## config.mk

```make
export PLATFORM = ihp-sg13g2
export DESIGN_NAME = uvme_apb_st_arb_flat
export DESIGN_NICKNAME = d
export VERILOG_FILES = /design/src/rtl/uvme_apb_st_arb_if.sv /design/src/rtl/uvme_apb_st_arb.sv /design/src/flat_wrapper.sv
export SDC_FILE = /design/constraint.sdc
export NUM_CORES = 1
export LEC_CHECK = 0
export ABC_AREA = 0
export BUFFER_PORTS_ARGS = -buffer_cell sg13g2_buf_2
export CAP_MARGIN = 10
export CORE_ASPECT_RATIO = 1.4
export CORE_MARGIN = 24
export CORE_UTILIZATION = 52
export DETAILED_ROUTE_END_ITERATION = 7
export GPL_ROUTABILITY_DRIVEN = 1
export GPL_TIMING_DRIVEN = 0
export PLACE_DENSITY = 0.95
export SYNTH_ARGS = -nofsm -noshare
export SYNTH_HDL_FRONTEND = slang
export SYNTH_SLANG_ARGS = --single-unit
```

## constraint.sdc

```tcl
create_clock -name clk -period 2.9 [get_ports clk]
set_input_delay 0.29 -clock clk [delete_from_list [all_inputs] [get_ports clk]]
set_output_delay 0.29 -clock clk [all_outputs]
set_load 0.01 [all_outputs]
```

## src/rtl/uvme_apb_st_arb_if.sv

```systemverilog
// Signal bundle between the two requesters, the arbiter and the APB completer.
// The arbiter uses the master modport; the requester/completer side uses slave.
interface uvme_apb_st_arb_if #(
    parameter int unsigned ADDR_WIDTH = 32,
    parameter int unsigned DATA_WIDTH = 32
);
    logic                  req0_valid;
    logic                  req0_write;
    logic [ADDR_WIDTH-1:0] req0_addr;
    logic [DATA_WIDTH-1:0] req0_wdata;
    logic                  req0_gnt;
    logic                  rsp0_valid;

    logic                  req1_valid;
    logic                  req1_write;
    logic [ADDR_WIDTH-1:0] req1_addr;
    logic [DATA_WIDTH-1:0] req1_wdata;
    logic                  req1_gnt;
    logic                  rsp1_valid;

    logic [DATA_WIDTH-1:0] rsp_rdata;
    logic                  rsp_err;

    logic                  psel;
    logic                  penable;
    logic                  pwrite;
    logic [ADDR_WIDTH-1:0] paddr;
    logic [DATA_WIDTH-1:0] pwdata;
    logic [DATA_WIDTH-1:0] prdata;
    logic                  pready;
    logic                  pslverr;

    logic                  busy;

    modport master (
        input  req0_valid, req0_write, req0_addr, req0_wdata,
        input  req1_valid, req1_write, req1_addr, req1_wdata,
        output req0_gnt, req1_gnt, rsp0_valid, rsp1_valid, rsp_rdata, rsp_err,
        output psel, penable, pwrite, paddr, pwdata,
        input  prdata, pready, pslverr,
        output busy
    );

    modport slave (
        output req0_valid, req0_write, req0_addr, req0_wdata,
        output req1_valid, req1_write, req1_addr, req1_wdata,
        input  req0_gnt, req1_gnt, rsp0_valid, rsp1_valid, rsp_rdata, rsp_err,
        input  psel, penable, pwrite, paddr, pwdata,
        output prdata, pready, pslverr,
        input  busy
    );
endinterface

```

## src/rtl/uvme_apb_st_arb.sv

```systemverilog
// Two-requester round-robin arbiter driving a single APB master port, with
// wait-state counting, optional timeout and a one-cycle completion pulse.
module uvme_apb_st_arb #(
    parameter int unsigned ADDR_WIDTH     = 32,
    parameter int unsigned DATA_WIDTH     = 32,
    parameter int unsigned TIMEOUT_CYCLES = 16
) (
    input  logic              clk,
    input  logic              reset_n,
    uvme_apb_st_arb_if.master bus
);

    typedef enum logic [1:0] {
        ST_IDLE,
        ST_SETUP,
        ST_ACCESS
    } state_e;

    localparam bit          TIMEOUT_EN   = (TIMEOUT_CYCLES != 0);
    localparam logic [15:0] TIMEOUT_LAST = 16'(TIMEOUT_CYCLES - 1);

    state_e                state_q;
    logic                  psel_q;
    logic                  penable_q;
    logic                  pwrite_q;
    logic [ADDR_WIDTH-1:0] paddr_q;
    logic [DATA_WIDTH-1:0] pwdata_q;
    logic [15:0]           wait_cnt_q;
    logic                  last_gnt_q;
    logic [1:0]            rsp_valid_q;
    logic [DATA_WIDTH-1:0] rsp_rdata_q;
    logic                  rsp_err_q;

    logic                  idle_ok;
    logic                  gnt0;
    logic                  gnt1;

    // Grants are combinational but forced low while reset is held, so the first
    // grant edge can only be a rising edge with reset_n already released.
    assign idle_ok = reset_n && (state_q == ST_IDLE);
    assign gnt0    = idle_ok && bus.req0_valid && (!bus.req1_valid ||  last_gnt_q);
    assign gnt1    = idle_ok && bus.req1_valid && (!bus.req0_valid || !last_gnt_q);

    // NOTE: all state below is updated with non-blocking assignments so every
    // register samples the pre-edge values, whatever order the statements run in.
    always_ff @(posedge clk or negedge reset_n) begin
        if (!reset_n) begin
            state_q     <= ST_IDLE;
            psel_q      <= 1'b0;
            penable_q   <= 1'b0;
            pwrite_q    <= 1'b0;
            paddr_q     <= '0;
            pwdata_q    <= '0;
            wait_cnt_q  <= '0;
            last_gnt_q  <= 1'b1;
            rsp_valid_q <= 2'b00;
            rsp_rdata_q <= '0;
            rsp_err_q   <= 1'b0;
        end else begin
            // Completion fields are a one-cycle pulse; only an ACCESS exit sets them.
            rsp_valid_q <= 2'b00;
            rsp_rdata_q <= '0;
            rsp_err_q   <= 1'b0;

            unique case (state_q)
                ST_IDLE: begin
                    if (gnt0 || gnt1) begin
                        state_q    <= ST_SETUP;
                        psel_q     <= 1'b1;
                        penable_q  <= 1'b0;
                        wait_cnt_q <= '0;
                        last_gnt_q <= gnt1;
                        pwrite_q   <= gnt1 ? bus.req1_write : bus.req0_write;
                        paddr_q    <= gnt1 ? bus.req1_addr  : bus.req0_addr;
                        pwdata_q   <= gnt1 ? bus.req1_wdata : bus.req0_wdata;
                    end
                end

                ST_SETUP: begin
                    state_q   <= ST_ACCESS;
                    penable_q <= 1'b1;
                end

                ST_ACCESS: begin
                    if (bus.pready) begin
                        state_q                 <= ST_IDLE;
                        psel_q                  <= 1'b0;
                        penable_q               <= 1'b0;
                        rsp_valid_q[last_gnt_q] <= 1'b1;
                        rsp_rdata_q             <= pwrite_q ? '0 : bus.prdata;
                        rsp_err_q               <= bus.pslverr;
                    end else begin
                        wait_cnt_q <= wait_cnt_q + 16'd1;
                        if (TIMEOUT_EN && (wait_cnt_q == TIMEOUT_LAST)) begin
                            state_q                 <= ST_IDLE;
                            psel_q                  <= 1'b0;
                            penable_q               <= 1'b0;
                            rsp_valid_q[last_gnt_q] <= 1'b1;
                            rsp_err_q               <= 1'b1;
                        end
                    end
                end

                default: begin
                    state_q   <= ST_IDLE;
                    psel_q    <= 1'b0;
                    penable_q <= 1'b0;
                end
            endcase
        end
    end

    assign bus.req0_gnt   = gnt0;
    assign bus.req1_gnt   = gnt1;
    assign bus.rsp0_valid = rsp_valid_q[0];
    assign bus.rsp1_valid = rsp_valid_q[1];
    assign bus.rsp_rdata  = rsp_rdata_q;
    assign bus.rsp_err    = rsp_err_q;
    assign bus.psel       = psel_q;
    assign bus.penable    = penable_q;
    assign bus.pwrite     = pwrite_q;
    assign bus.paddr      = paddr_q;
    assign bus.pwdata     = pwdata_q;
    assign bus.busy       = (state_q != ST_IDLE);

endmodule

```

## src/flat_wrapper.sv

```systemverilog
// flat-port wrapper written by rule: the top's interface ports become plain ports
module uvme_apb_st_arb_flat 
#(
    parameter int unsigned ADDR_WIDTH     = 32,
    parameter int unsigned DATA_WIDTH     = 32,
    parameter int unsigned TIMEOUT_CYCLES = 16
)
  (clk, reset_n, bus_req0_valid, bus_req0_write, bus_req0_addr, bus_req0_wdata, bus_req1_valid, bus_req1_write, bus_req1_addr, bus_req1_wdata, bus_req0_gnt, bus_req1_gnt, bus_rsp0_valid, bus_rsp1_valid, bus_rsp_rdata, bus_rsp_err, bus_psel, bus_penable, bus_pwrite, bus_paddr, bus_pwdata, bus_prdata, bus_pready, bus_pslverr, bus_busy);
  uvme_apb_st_arb_if #(.ADDR_WIDTH(ADDR_WIDTH), .DATA_WIDTH(DATA_WIDTH)) bus_i ();
  input  logic clk;
  input  logic reset_n;
  input wire logic [$bits(bus_i.req0_valid)-1:0] bus_req0_valid;
  input wire logic [$bits(bus_i.req0_write)-1:0] bus_req0_write;
  input wire logic [$bits(bus_i.req0_addr)-1:0] bus_req0_addr;
  input wire logic [$bits(bus_i.req0_wdata)-1:0] bus_req0_wdata;
  input wire logic [$bits(bus_i.req1_valid)-1:0] bus_req1_valid;
  input wire logic [$bits(bus_i.req1_write)-1:0] bus_req1_write;
  input wire logic [$bits(bus_i.req1_addr)-1:0] bus_req1_addr;
  input wire logic [$bits(bus_i.req1_wdata)-1:0] bus_req1_wdata;
  output wire logic [$bits(bus_i.req0_gnt)-1:0] bus_req0_gnt;
  output wire logic [$bits(bus_i.req1_gnt)-1:0] bus_req1_gnt;
  output wire logic [$bits(bus_i.rsp0_valid)-1:0] bus_rsp0_valid;
  output wire logic [$bits(bus_i.rsp1_valid)-1:0] bus_rsp1_valid;
  output wire logic [$bits(bus_i.rsp_rdata)-1:0] bus_rsp_rdata;
  output wire logic [$bits(bus_i.rsp_err)-1:0] bus_rsp_err;
  output wire logic [$bits(bus_i.psel)-1:0] bus_psel;
  output wire logic [$bits(bus_i.penable)-1:0] bus_penable;
  output wire logic [$bits(bus_i.pwrite)-1:0] bus_pwrite;
  output wire logic [$bits(bus_i.paddr)-1:0] bus_paddr;
  output wire logic [$bits(bus_i.pwdata)-1:0] bus_pwdata;
  input wire logic [$bits(bus_i.prdata)-1:0] bus_prdata;
  input wire logic [$bits(bus_i.pready)-1:0] bus_pready;
  input wire logic [$bits(bus_i.pslverr)-1:0] bus_pslverr;
  output wire logic [$bits(bus_i.busy)-1:0] bus_busy;
  assign bus_i.req0_valid = bus_req0_valid;
  assign bus_i.req0_write = bus_req0_write;
  assign bus_i.req0_addr = bus_req0_addr;
  assign bus_i.req0_wdata = bus_req0_wdata;
  assign bus_i.req1_valid = bus_req1_valid;
  assign bus_i.req1_write = bus_req1_write;
  assign bus_i.req1_addr = bus_req1_addr;
  assign bus_i.req1_wdata = bus_req1_wdata;
  assign bus_req0_gnt = bus_i.req0_gnt;
  assign bus_req1_gnt = bus_i.req1_gnt;
  assign bus_rsp0_valid = bus_i.rsp0_valid;
  assign bus_rsp1_valid = bus_i.rsp1_valid;
  assign bus_rsp_rdata = bus_i.rsp_rdata;
  assign bus_rsp_err = bus_i.rsp_err;
  assign bus_psel = bus_i.psel;
  assign bus_penable = bus_i.penable;
  assign bus_pwrite = bus_i.pwrite;
  assign bus_paddr = bus_i.paddr;
  assign bus_pwdata = bus_i.pwdata;
  assign bus_i.prdata = bus_prdata;
  assign bus_i.pready = bus_pready;
  assign bus_i.pslverr = bus_pslverr;
  assign bus_busy = bus_i.busy;
  uvme_apb_st_arb #(.ADDR_WIDTH(ADDR_WIDTH), .DATA_WIDTH(DATA_WIDTH), .TIMEOUT_CYCLES(TIMEOUT_CYCLES)) u_core (.clk(clk), .reset_n(reset_n), .bus(bus_i));
endmodule
```

## ihp-sg13g2_excerpts/config.mk

```make
# Excerpt of ihp-sg13g2/config.mk
# A value set with ?= is a default, which the design's own settings replace.
export DONT_USE_CELLS += \
sg13g2_lgcp_1 \
sg13g2_sighold \
sg13g2_slgcp_1 \
sg13g2_dfrbp_2
export MIN_ROUTING_LAYER    ?= Metal2
export MAX_ROUTING_LAYER    ?= Metal5
```

## ihp-sg13g2_excerpts/tech.lef

```lef
# Excerpt of ihp-sg13g2/lef/sg13g2_tech.lef
LAYER Metal1
  TYPE ROUTING ;
  DIRECTION HORIZONTAL ;
  PITCH 0.42 ;
  WIDTH 0.16 ;
END Metal1
LAYER Metal2
  TYPE ROUTING ;
  DIRECTION VERTICAL ;
  PITCH 0.48 ;
  WIDTH 0.20 ;
END Metal2
LAYER Metal3
  TYPE ROUTING ;
  DIRECTION HORIZONTAL ;
  PITCH 0.42 ;
  WIDTH 0.20 ;
END Metal3
LAYER Metal4
  TYPE ROUTING ;
  DIRECTION VERTICAL ;
  PITCH 0.48 ;
  WIDTH 0.20 ;
END Metal4
LAYER Metal5
  TYPE ROUTING ;
  DIRECTION HORIZONTAL ;
  PITCH 0.42 ;
  WIDTH 0.20 ;
END Metal5
# Excerpt of ihp-sg13g2/lef/sg13g2_stdcell.lef
SITE CoreSite
  CLASS CORE ;
  SIZE 0.48 BY 3.78 ;
END CoreSite
```

## ihp-sg13g2_excerpts/setRC.tcl

```tcl
# Excerpt of ihp-sg13g2/setRC.tcl
# Resistance in kohm and capacitance in pF, per um of wire. Final timing uses extracted values instead.
set_layer_rc -layer Metal2 -resistance 2.53519E-03 -capacitance 1.69121E-04
set_layer_rc -layer Metal3 -resistance 1.54329E-03 -capacitance 1.82832E-04
set_layer_rc -layer Metal4 -resistance 6.31424E-04 -capacitance 1.66454E-04
set_layer_rc -layer Metal5 -resistance 6.84051E-04 -capacitance 8.57431E-05
set_wire_rc -signal -resistance 2.07259E-03 -capacitance 1.73072E-04
set_wire_rc -clock -resistance 2.48603E-03 -capacitance 1.44812E-04
```

## ihp-sg13g2_excerpts/cells.lib

```liberty
/* An excerpt, not the whole library; the values are those that the flow read. Cells: for some kinds
   of gate, the type with the most instances after synthesis. Some cells of the worst setup path
   after layout are included. Delay tables are given for some arcs of that path, cut to the rows and
   columns near its slews and loads. Other cells, attributes and tables are omitted. */
/* ihp-sg13g2/lib/sg13g2_stdcell_typ_1p20V_25C.lib */
library (sg13g2_stdcell_typ_1p20V_25C) {
  delay_model : table_lookup;
  capacitive_load_unit (1,pf);
  leakage_power_unit : "1pW";
  time_unit : "1ns";
  voltage_unit : "1V";
  nom_temperature : 25;
  nom_voltage : 1.2;
  operating_conditions (sg13g2_stdcell_typ_1p20V_25C) {
    process : 1;
    temperature : 25;
    voltage : 1.2;
  }
  lu_table_template (TIMING_DELAY_7x7ds1) {
    variable_1 : input_net_transition;
    variable_2 : total_output_net_capacitance;
  }
  cell (sg13g2_and2_1) {
    area : 9.072;
    cell_leakage_power : 137.61;
    pin (X) {
      direction : "output";
      function : "(A*B)";
    }
    pin (A) {
      direction : "input";
      capacitance : 0.00254256;
    }
    pin (B) {
      direction : "input";
      capacitance : 0.00253612;
    }
  }
  cell (sg13g2_buf_1) {
    area : 7.2576;
    pin (X) {
      direction : "output";
      function : "A";
      timing () {
        related_pin : "A";
        timing_sense : positive_unate;
        timing_type : combinational;
        cell_rise (TIMING_DELAY_7x7ds1) {
          index_1 ("0.0186, 0.0966, 0.174, 0.3294, 0.6408");
          index_2 ("0.039, 0.0648");
          values ( \
            "0.158891, 0.230819", \
            "0.192875, 0.26469", \
            "0.214343, 0.286279", \
            "0.246186, 0.317797", \
            "0.292117, 0.363637" \
          );
        }
        cell_fall (TIMING_DELAY_7x7ds1) {
          index_1 ("0.0186, 0.0966");
          index_2 ("0.0234, 0.039, 0.0648, 0.108, 0.18");
          values ( \
            "0.107891, 0.142774, 0.200168, 0.296146, 0.455843", \
            "0.142136, 0.177085, 0.234525, 0.330515, 0.491617" \
          );
        }
      }
    }
    pin (A) {
      direction : "input";
      capacitance : 0.00226339;
    }
  }
  cell (sg13g2_buf_16) {
    area : 45.36;
    pin (X) {
      direction : "output";
      function : "A";
      timing () {
        related_pin : "A";
        timing_sense : positive_unate;
        timing_type : combinational;
        cell_fall (TIMING_DELAY_7x7ds1) {
          index_1 ("0.0186, 0.0966, 0.174, 0.3294, 0.6408");
          index_2 ("0.001, 0.3744");
          values ( \
            "0.0631229, 0.12956", \
            "0.100157, 0.167888", \
            "0.124746, 0.194519", \
            "0.160312, 0.234926", \
            "0.208986, 0.292811" \
          );
        }
      }
    }
    pin (A) {
      direction : "input";
      capacitance : 0.0170499;
    }
  }
  cell (sg13g2_buf_2) {
    area : 9.072;
    pin (X) {
      direction : "output";
      function : "A";
      timing () {
        related_pin : "A";
        timing_sense : positive_unate;
        timing_type : combinational;
        cell_fall (TIMING_DELAY_7x7ds1) {
          index_1 ("0.0966, 0.174");
          index_2 ("0.001, 0.0468");
          values ( \
            "0.0973287, 0.160149", \
            "0.121182, 0.185907" \
          );
        }
      }
    }
    pin (A) {
      direction : "input";
      capacitance : 0.00261926;
    }
  }
  cell (sg13g2_dfrbpq_1) {
    area : 48.9888;
    cell_leakage_power : 510.516;
    pin (Q) {
      direction : "output";
      function : "IQ";
    }
    pin (CLK) {
      direction : "input";
      capacitance : 0.00276968;
    }
    pin (D) {
      direction : "input";
      capacitance : 0.00141962;
    }
    pin (RESET_B) {
      direction : "input";
      capacitance : 0.00508666;
    }
    ff (IQ,IQN) {
      clear : "RESET_B'";
      clocked_on : "CLK";
      next_state : "D";
    }
  }
  cell (sg13g2_inv_1) {
    area : 5.4432;
    pin (Y) {
      direction : "output";
      function : "!(A)";
      timing () {
        related_pin : "A";
        timing_sense : negative_unate;
        timing_type : combinational;
        cell_rise (TIMING_DELAY_7x7ds1) {
          index_1 ("0.174, 0.3294, 0.6408");
          index_2 ("0.001, 0.0234");
          values ( \
            "0.0494593, 0.16103", \
            "0.06145, 0.213087", \
            "0.0755205, 0.288689" \
          );
        }
      }
    }
    pin (A) {
      direction : "input";
      capacitance : 0.00286745;
    }
  }
  cell (sg13g2_mux2_1) {
    area : 18.144;
    cell_leakage_power : 246.339;
    pin (X) {
      direction : "output";
      function : "(!S*A0)+(S*A1)";
    }
    pin (A0) {
      direction : "input";
      capacitance : 0.00278055;
    }
    pin (A1) {
      direction : "input";
      capacitance : 0.00288461;
    }
    pin (S) {
      direction : "input";
      capacitance : 0.00505031;
    }
  }
  cell (sg13g2_nand4_1) {
    area : 10.8864;
    pin (Y) {
      direction : "output";
      function : "!(A*B*C*D)";
      timing () {
        related_pin : "A";
        timing_sense : negative_unate;
        timing_type : combinational;
        cell_fall (TIMING_DELAY_7x7ds1) {
          index_1 ("0.0966, 0.174, 0.3294");
          index_2 ("0.001, 0.0234");
          values ( \
            "0.0832838, 0.269501", \
            "0.101703, 0.302745", \
            "0.128065, 0.362824" \
          );
        }
      }
    }
    pin (A) {
      direction : "input";
      capacitance : 0.00287103;
    }
    pin (B) {
      direction : "input";
      capacitance : 0.00301034;
    }
    pin (C) {
      direction : "input";
      capacitance : 0.00302907;
    }
    pin (D) {
      direction : "input";
      capacitance : 0.00299934;
    }
  }
}
```

The excerpt's cells in the synthesized netlist
{"cell_type": "mux2_1", "count": 135, "total_area_um2": 2449.4}
{"cell_type": "dfrbpq_1", "count": 120, "total_area_um2": 5878.7}
{"cell_type": "and2_1", "count": 34, "total_area_um2": 308.4}
{"cell_type": "inv_1", "count": 15, "total_area_um2": 81.6}
{"cell_type": "nand4_1", "count": 7, "total_area_um2": 76.2}
{"cell_type": "buf_16", "count": 5, "total_area_um2": 226.8}
{"cell_type": "buf_2", "count": 4, "total_area_um2": 36.3}
{"cell_type": "buf_1", "count": 3, "total_area_um2": 21.8}
{"cell_type": "other types (25)", "count": 86, "total_area_um2": 947.1}
{"cell_type": "all cells", "count": 409, "total_area_um2": 10026.3}

Cell delays on the worst setup path of the routed design
Loads are pin plus wire capacitance. Wire resistance can move a delay away from a plain table lookup.
{"block": "layout_path_start", "kind": "input port to output port", "input_arrival_ns": 0.2900}
{"cell_type": "buf_2", "arc": "A to X", "edge_in_out": "rise to rise", "input_wire_delay_ns": 0.0001, "input_transition_ns": 0.0002, "output_load_pF": 0.0197, "arc_delay_ns": 0.0756}
{"cell_type": "buf_1", "arc": "A to X", "edge_in_out": "rise to rise", "input_wire_delay_ns": 0.0003, "input_transition_ns": 0.0494, "output_load_pF": 0.0426, "arc_delay_ns": 0.1814}
{"cell_type": "buf_1", "arc": "A to X", "edge_in_out": "rise to rise", "input_wire_delay_ns": 0.0015, "input_transition_ns": 0.1784, "output_load_pF": 0.0436, "arc_delay_ns": 0.2279}
{"cell_type": "nand4_1", "arc": "A to Y", "edge_in_out": "rise to fall", "input_wire_delay_ns": 0.0005, "input_transition_ns": 0.1831, "output_load_pF": 0.0096, "arc_delay_ns": 0.1811}
{"cell_type": "buf_2", "arc": "A to X", "edge_in_out": "fall to fall", "input_wire_delay_ns": 0.0002, "input_transition_ns": 0.1553, "output_load_pF": 0.0298, "arc_delay_ns": 0.1554}
{"cell_type": "buf_16", "arc": "A to X", "edge_in_out": "fall to fall", "input_wire_delay_ns": 0.0007, "input_transition_ns": 0.0607, "output_load_pF": 0.0239, "arc_delay_ns": 0.0872}
{"cell_type": "buf_1", "arc": "A to X", "edge_in_out": "fall to fall", "input_wire_delay_ns": 0.0001, "input_transition_ns": 0.0218, "output_load_pF": 0.1158, "arc_delay_ns": 0.3124}
{"cell_type": "buf_16", "arc": "A to X", "edge_in_out": "fall to fall", "input_wire_delay_ns": 0.0032, "input_transition_ns": 0.3597, "output_load_pF": 0.0330, "arc_delay_ns": 0.1714}
{"cell_type": "buf_1", "arc": "A to X", "edge_in_out": "fall to fall", "input_wire_delay_ns": 0.0005, "input_transition_ns": 0.0372, "output_load_pF": 0.0606, "arc_delay_ns": 0.1986}
{"cell_type": "inv_1", "arc": "A to Y", "edge_in_out": "fall to rise", "input_wire_delay_ns": 0.0011, "input_transition_ns": 0.1912, "output_load_pF": 0.0080, "arc_delay_ns": 0.0872}
{"cell_type": "buf_2", "arc": "A to X", "edge_in_out": "rise to rise", "input_wire_delay_ns": 0.0001, "input_transition_ns": 0.0688, "output_load_pF": 0.0149, "arc_delay_ns": 0.1016}
{"block": "layout_capture", "arrival_time_ns": 2.0784, "required_time_ns": 2.6100, "path_slack_ns": 0.5316}

==> key figures <==
Min path
  • Worst hold start: bus_prdata[28]
  • Worst Hold Class: in -> reg
  • Worst Hold Depth: 2
  • Hold path endpoint: u_core.bus.rsp_rdata[28]

Timing
  • Final setup violation count: 0
  • Fin crit period: 2.37 ns
  • Max-fanout violation count: 1
  • Slew headroom: 80.7%
  • Final setup skew: 0.00822 ns
  • Final period utilization: 81.7%
  • Actual slew at the worst max-slew pin: 0.483 ns
  • Final Slew Violations: 0
  • Final Hold Fails: 0
  • RSZ-0062 raised after global routing: false
  • Setup TNS: 0 ns
  • Fmax: 0.422 GHz

Status
  • Violated checks: fanout limit
  • Status: complete, but fails checks

Worst setup path
  • Startpoint Class: input port
  • Worst setup EP type: output pin
  • RR Endpoint: u_core.bus.paddr[4]
  • WP data required: 2.61 ns
  • Critical path's slowest cell: buf_1
  • Crit Path Category: in -> out
  • R2R setup slack: 0.95 ns
  • Reg2Reg Depth: 9
  • Crit path top cell by count: buf_1
  • CP Cell Sequence: buf_2 > buf_1 > buf_1 > nand4_1 > buf_2 > buf_16 > buf_1 > buf_16 > buf_1 > inv_1 > buf_2
  • Reg2reg start: u_core.state_q[1]
  • Worst path arrival time: 2.08 ns
  • Critical path fanouts, max: 8
  • Crit-path max cell delay: 0.31 ns

Global routing
  • Gr usage total: 11.1%
  • Remaining Overflow, GRT: 0
  • Vias in the first global route: 4924
  • Largest net degree at the start of global routing: 17
  • Number of antenna violations at the first check in global routing: 0
  • Global-route wire length before repair: 41.8 mm

Routing
  • DR WL/cell: 37.8 um
  • WL Metal2: 15.3 mm
  • Detailed router's first-iteration violation count: 281
  • Via count: 4585
  • Metal4 routed WL: 798 um
  • ANT nets after route: 0
  • Vias per cell: 5.91
  • Pre-antenna DRT Iters: 4
  • Routed Wire Length: 29.3 mm
  • Drt drc: 0
  • WL Metal3: 13.2 mm

Clock tree
  • Clock transition at path regs: 0.02 ns
  • Inserted Clock Buffers: 49
  • Setup bufs post-CTS: 0
  • Longest Clk Path Bufs: 3
  • CTS tree: done
  • Clock sinks: 120
  • Root buffer cell: buf_8
  • Clock latency on the worst-skew pair: 0.36 ns
  • Hold Buf Count CTS: 0
  • H-tree depth: 5
  • PostCTS Resize Cnt: 0

Die
  • N_taps: 0
  • Initial core utilization: 53.9%
  • Die W: 165 um
  • Cell Rows: 42
  • Die Height: 212 um
  • Die area: 35100 sq um
  • Core ar.: 18600 sq um
  • Ports: 273

Power and ir drop
  • Switching Share: 21.0%
  • Static leakage: 420 nW
  • Part of the power in the clock network: 34.9%
  • Logic pwr share: 18.6%
  • Peak VDD IR: 7400 uV
  • Internal: 0.00521 W
  • Tot Pwr: 0.00659 W
  • Part of the power in registers: 46.5%
  • Switching Power: 0.00138 W
  • Power per cell area: 461 nW/um^2

Final layout
  • # diodes: 0
  • Share of cells above drive strength 1: 44.7%
  • Final net count: 938
  • Final design utilization: 77.0%
  • Fin area: 14300 sq um
  • Fillers: 671
  • Synth-to-Final Area Change: 42.8%

Place
  • Routability cong.: 0.606
  • Placed Area: 12800 sq um
  • # port buffers: 271
  • Dpl hpwl: 22.5 mm

Synth
  • Synth Flop Type: dfrbpq_1
  • Net count after synthesis: 577
  • Yosys reg bits: 120
  • Mapped Avg Cell Area: 24.5 sq um
  • Synth unique cells: 33
  • Post-Syn Area: 10000 sq um
  • Seq/Total Area, Yosys: 58.6%
  • Ys Warns: 1
  • Syn Inst Count: 409

Run
  • Max cap viols: 0
## worst max-delay path: cells and delay by family
kind	cells	cell delay, ns
buffers and inverters	10	1.61
AND/OR/NAND/NOR	1	0.18
## layout make-up
class,count,area (sq um),share of cell area (%)
flip-flops and latches,120,5880,41.1
multi-input cells,249,3570,25.0
repair buffers,310,2740,19.2
clock buffers,49,1500,10.5
plain buffers,24,486,3.40
inverters,16,88.9,0.621
clock inverters,8,43.5,0.304
## cells in the mapped netlist, types with 2 or more instances
| cell type | number | area [sq um] |
|---|---|---|
| buf_1 | 3 | 21.8 |
| buf_2 | 4 | 36.3 |
| a21oi_1 | 6 | 54.4 |
| and4_1 | 3 | 43.5 |
| a221oi_1 | 2 | 29.0 |
| buf_16 | 5 | 227 |
| nand3_1 | 9 | 81.6 |
| nor3_1 | 5 | 45.4 |
| nand2b_1 | 5 | 45.4 |
| buf_8 | 3 | 70.8 |
| o21ai_1 | 5 | 45.4 |
| inv_1 | 15 | 81.6 |
| dfrbpq_1 | 120 | 5880 |
| nand2_1 | 5 | 36.3 |
| mux2_1 | 135 | 2450 |
| nand4_1 | 7 | 76.2 |
| buf_4 | 9 | 131 |
| nor2_1 | 14 | 102 |
| xnor2_1 | 4 | 58.1 |
| and2_1 | 34 | 308 |
| nor4_1 | 4 | 43.5 |
## power groups by stage
stage	Clock, W	Combinational [W]	Sequential (W)
after floorplan	0	0.000511	0.00312
after global placement	0	0.00116	0.00306
after detailed placement	0	0.00123	0.00307
after CTS	0.00230	0.00124	0.00307
after global routing	0.00239	0.00131	0.00311
final	0.00230	0.00123	0.00306
## metrics by stage
| stage | hold WS [ns] | worst slack, ns | instances |
|---|---|---|---|
| after floorplan | 0.282 | 1.83 | 409 |
| after global placement | 0.287 | 0.248 | 680 |
| after detailed placement | 0.290 | 0.591 | 719 |
| after CTS | 0.0580 | 0.506 | 776 |
| after global routing | 0.0564 | 0.373 | 776 |
| final | 0.0782 | 0.532 | 776 |
## sequential cells by signal, indices dropped and copies added, names as in the netlist
name,cells
u_core.wait_cnt_q,16
u_core.bus.rsp_rdata,32
u_core.bus.psel,1
u_core.bus.pwdata,32
u_core.bus.rsp_err,1
u_core.rsp_valid_q,2
u_core.bus.paddr,32
u_core.last_gnt_q,1
u_core.bus.pwrite,1
u_core.state_q,2
## metal layers
metal   GRT usage [%]  vias up  part of all wire (%)
Metal2           28.0     2200                    52
Metal3           17.1      125                    45
Metal1              -     2256                     -
Metal4          0.330        4                   2.7
Metal5              0        -                 0.020
## how the worst max path moves through the flow
stage                         startpoint  depth (start not counted)                   end  slack, ns
after global routing             reset_n                         11          bus_req1_gnt       0.37
final                            reset_n                         11          bus_req1_gnt       0.53
after floorplan           bus_req0_valid                          6  u_core.bus.paddr[10]       1.83
after detailed placement         reset_n                         11          bus_req1_gnt       0.59
after global placement           reset_n                          7          bus_req1_gnt       0.25
after CTS                        reset_n                         11          bus_req1_gnt       0.51
## cells by family after synthesis
logic type | Yosys count | share of synthesized area, %
XOR/XNOR | 5 | 0.724
AND/OR/NAND/NOR | 93 | 8.76
multiplexers | 136 | 24.6
flip-flops | 120 | 58.6
AO/OA/AOI/OAI | 15 | 1.52
buffers and inverters | 40 | 5.74
## layout by cell type, fill, tap and decap left out, types with 6 or more instances in the layout
cell type  instances
a21oi_1            6
and2_1            34
buf_1             42
buf_16            21
buf_2            275
buf_4              9
buf_8             36
dfrbpq_1         120
inv_1             23
mux2_1           135
nand3_1            9
nand4_1            7
nor2_1            14
No activity file was read; power rests on OpenSTA's default activity.
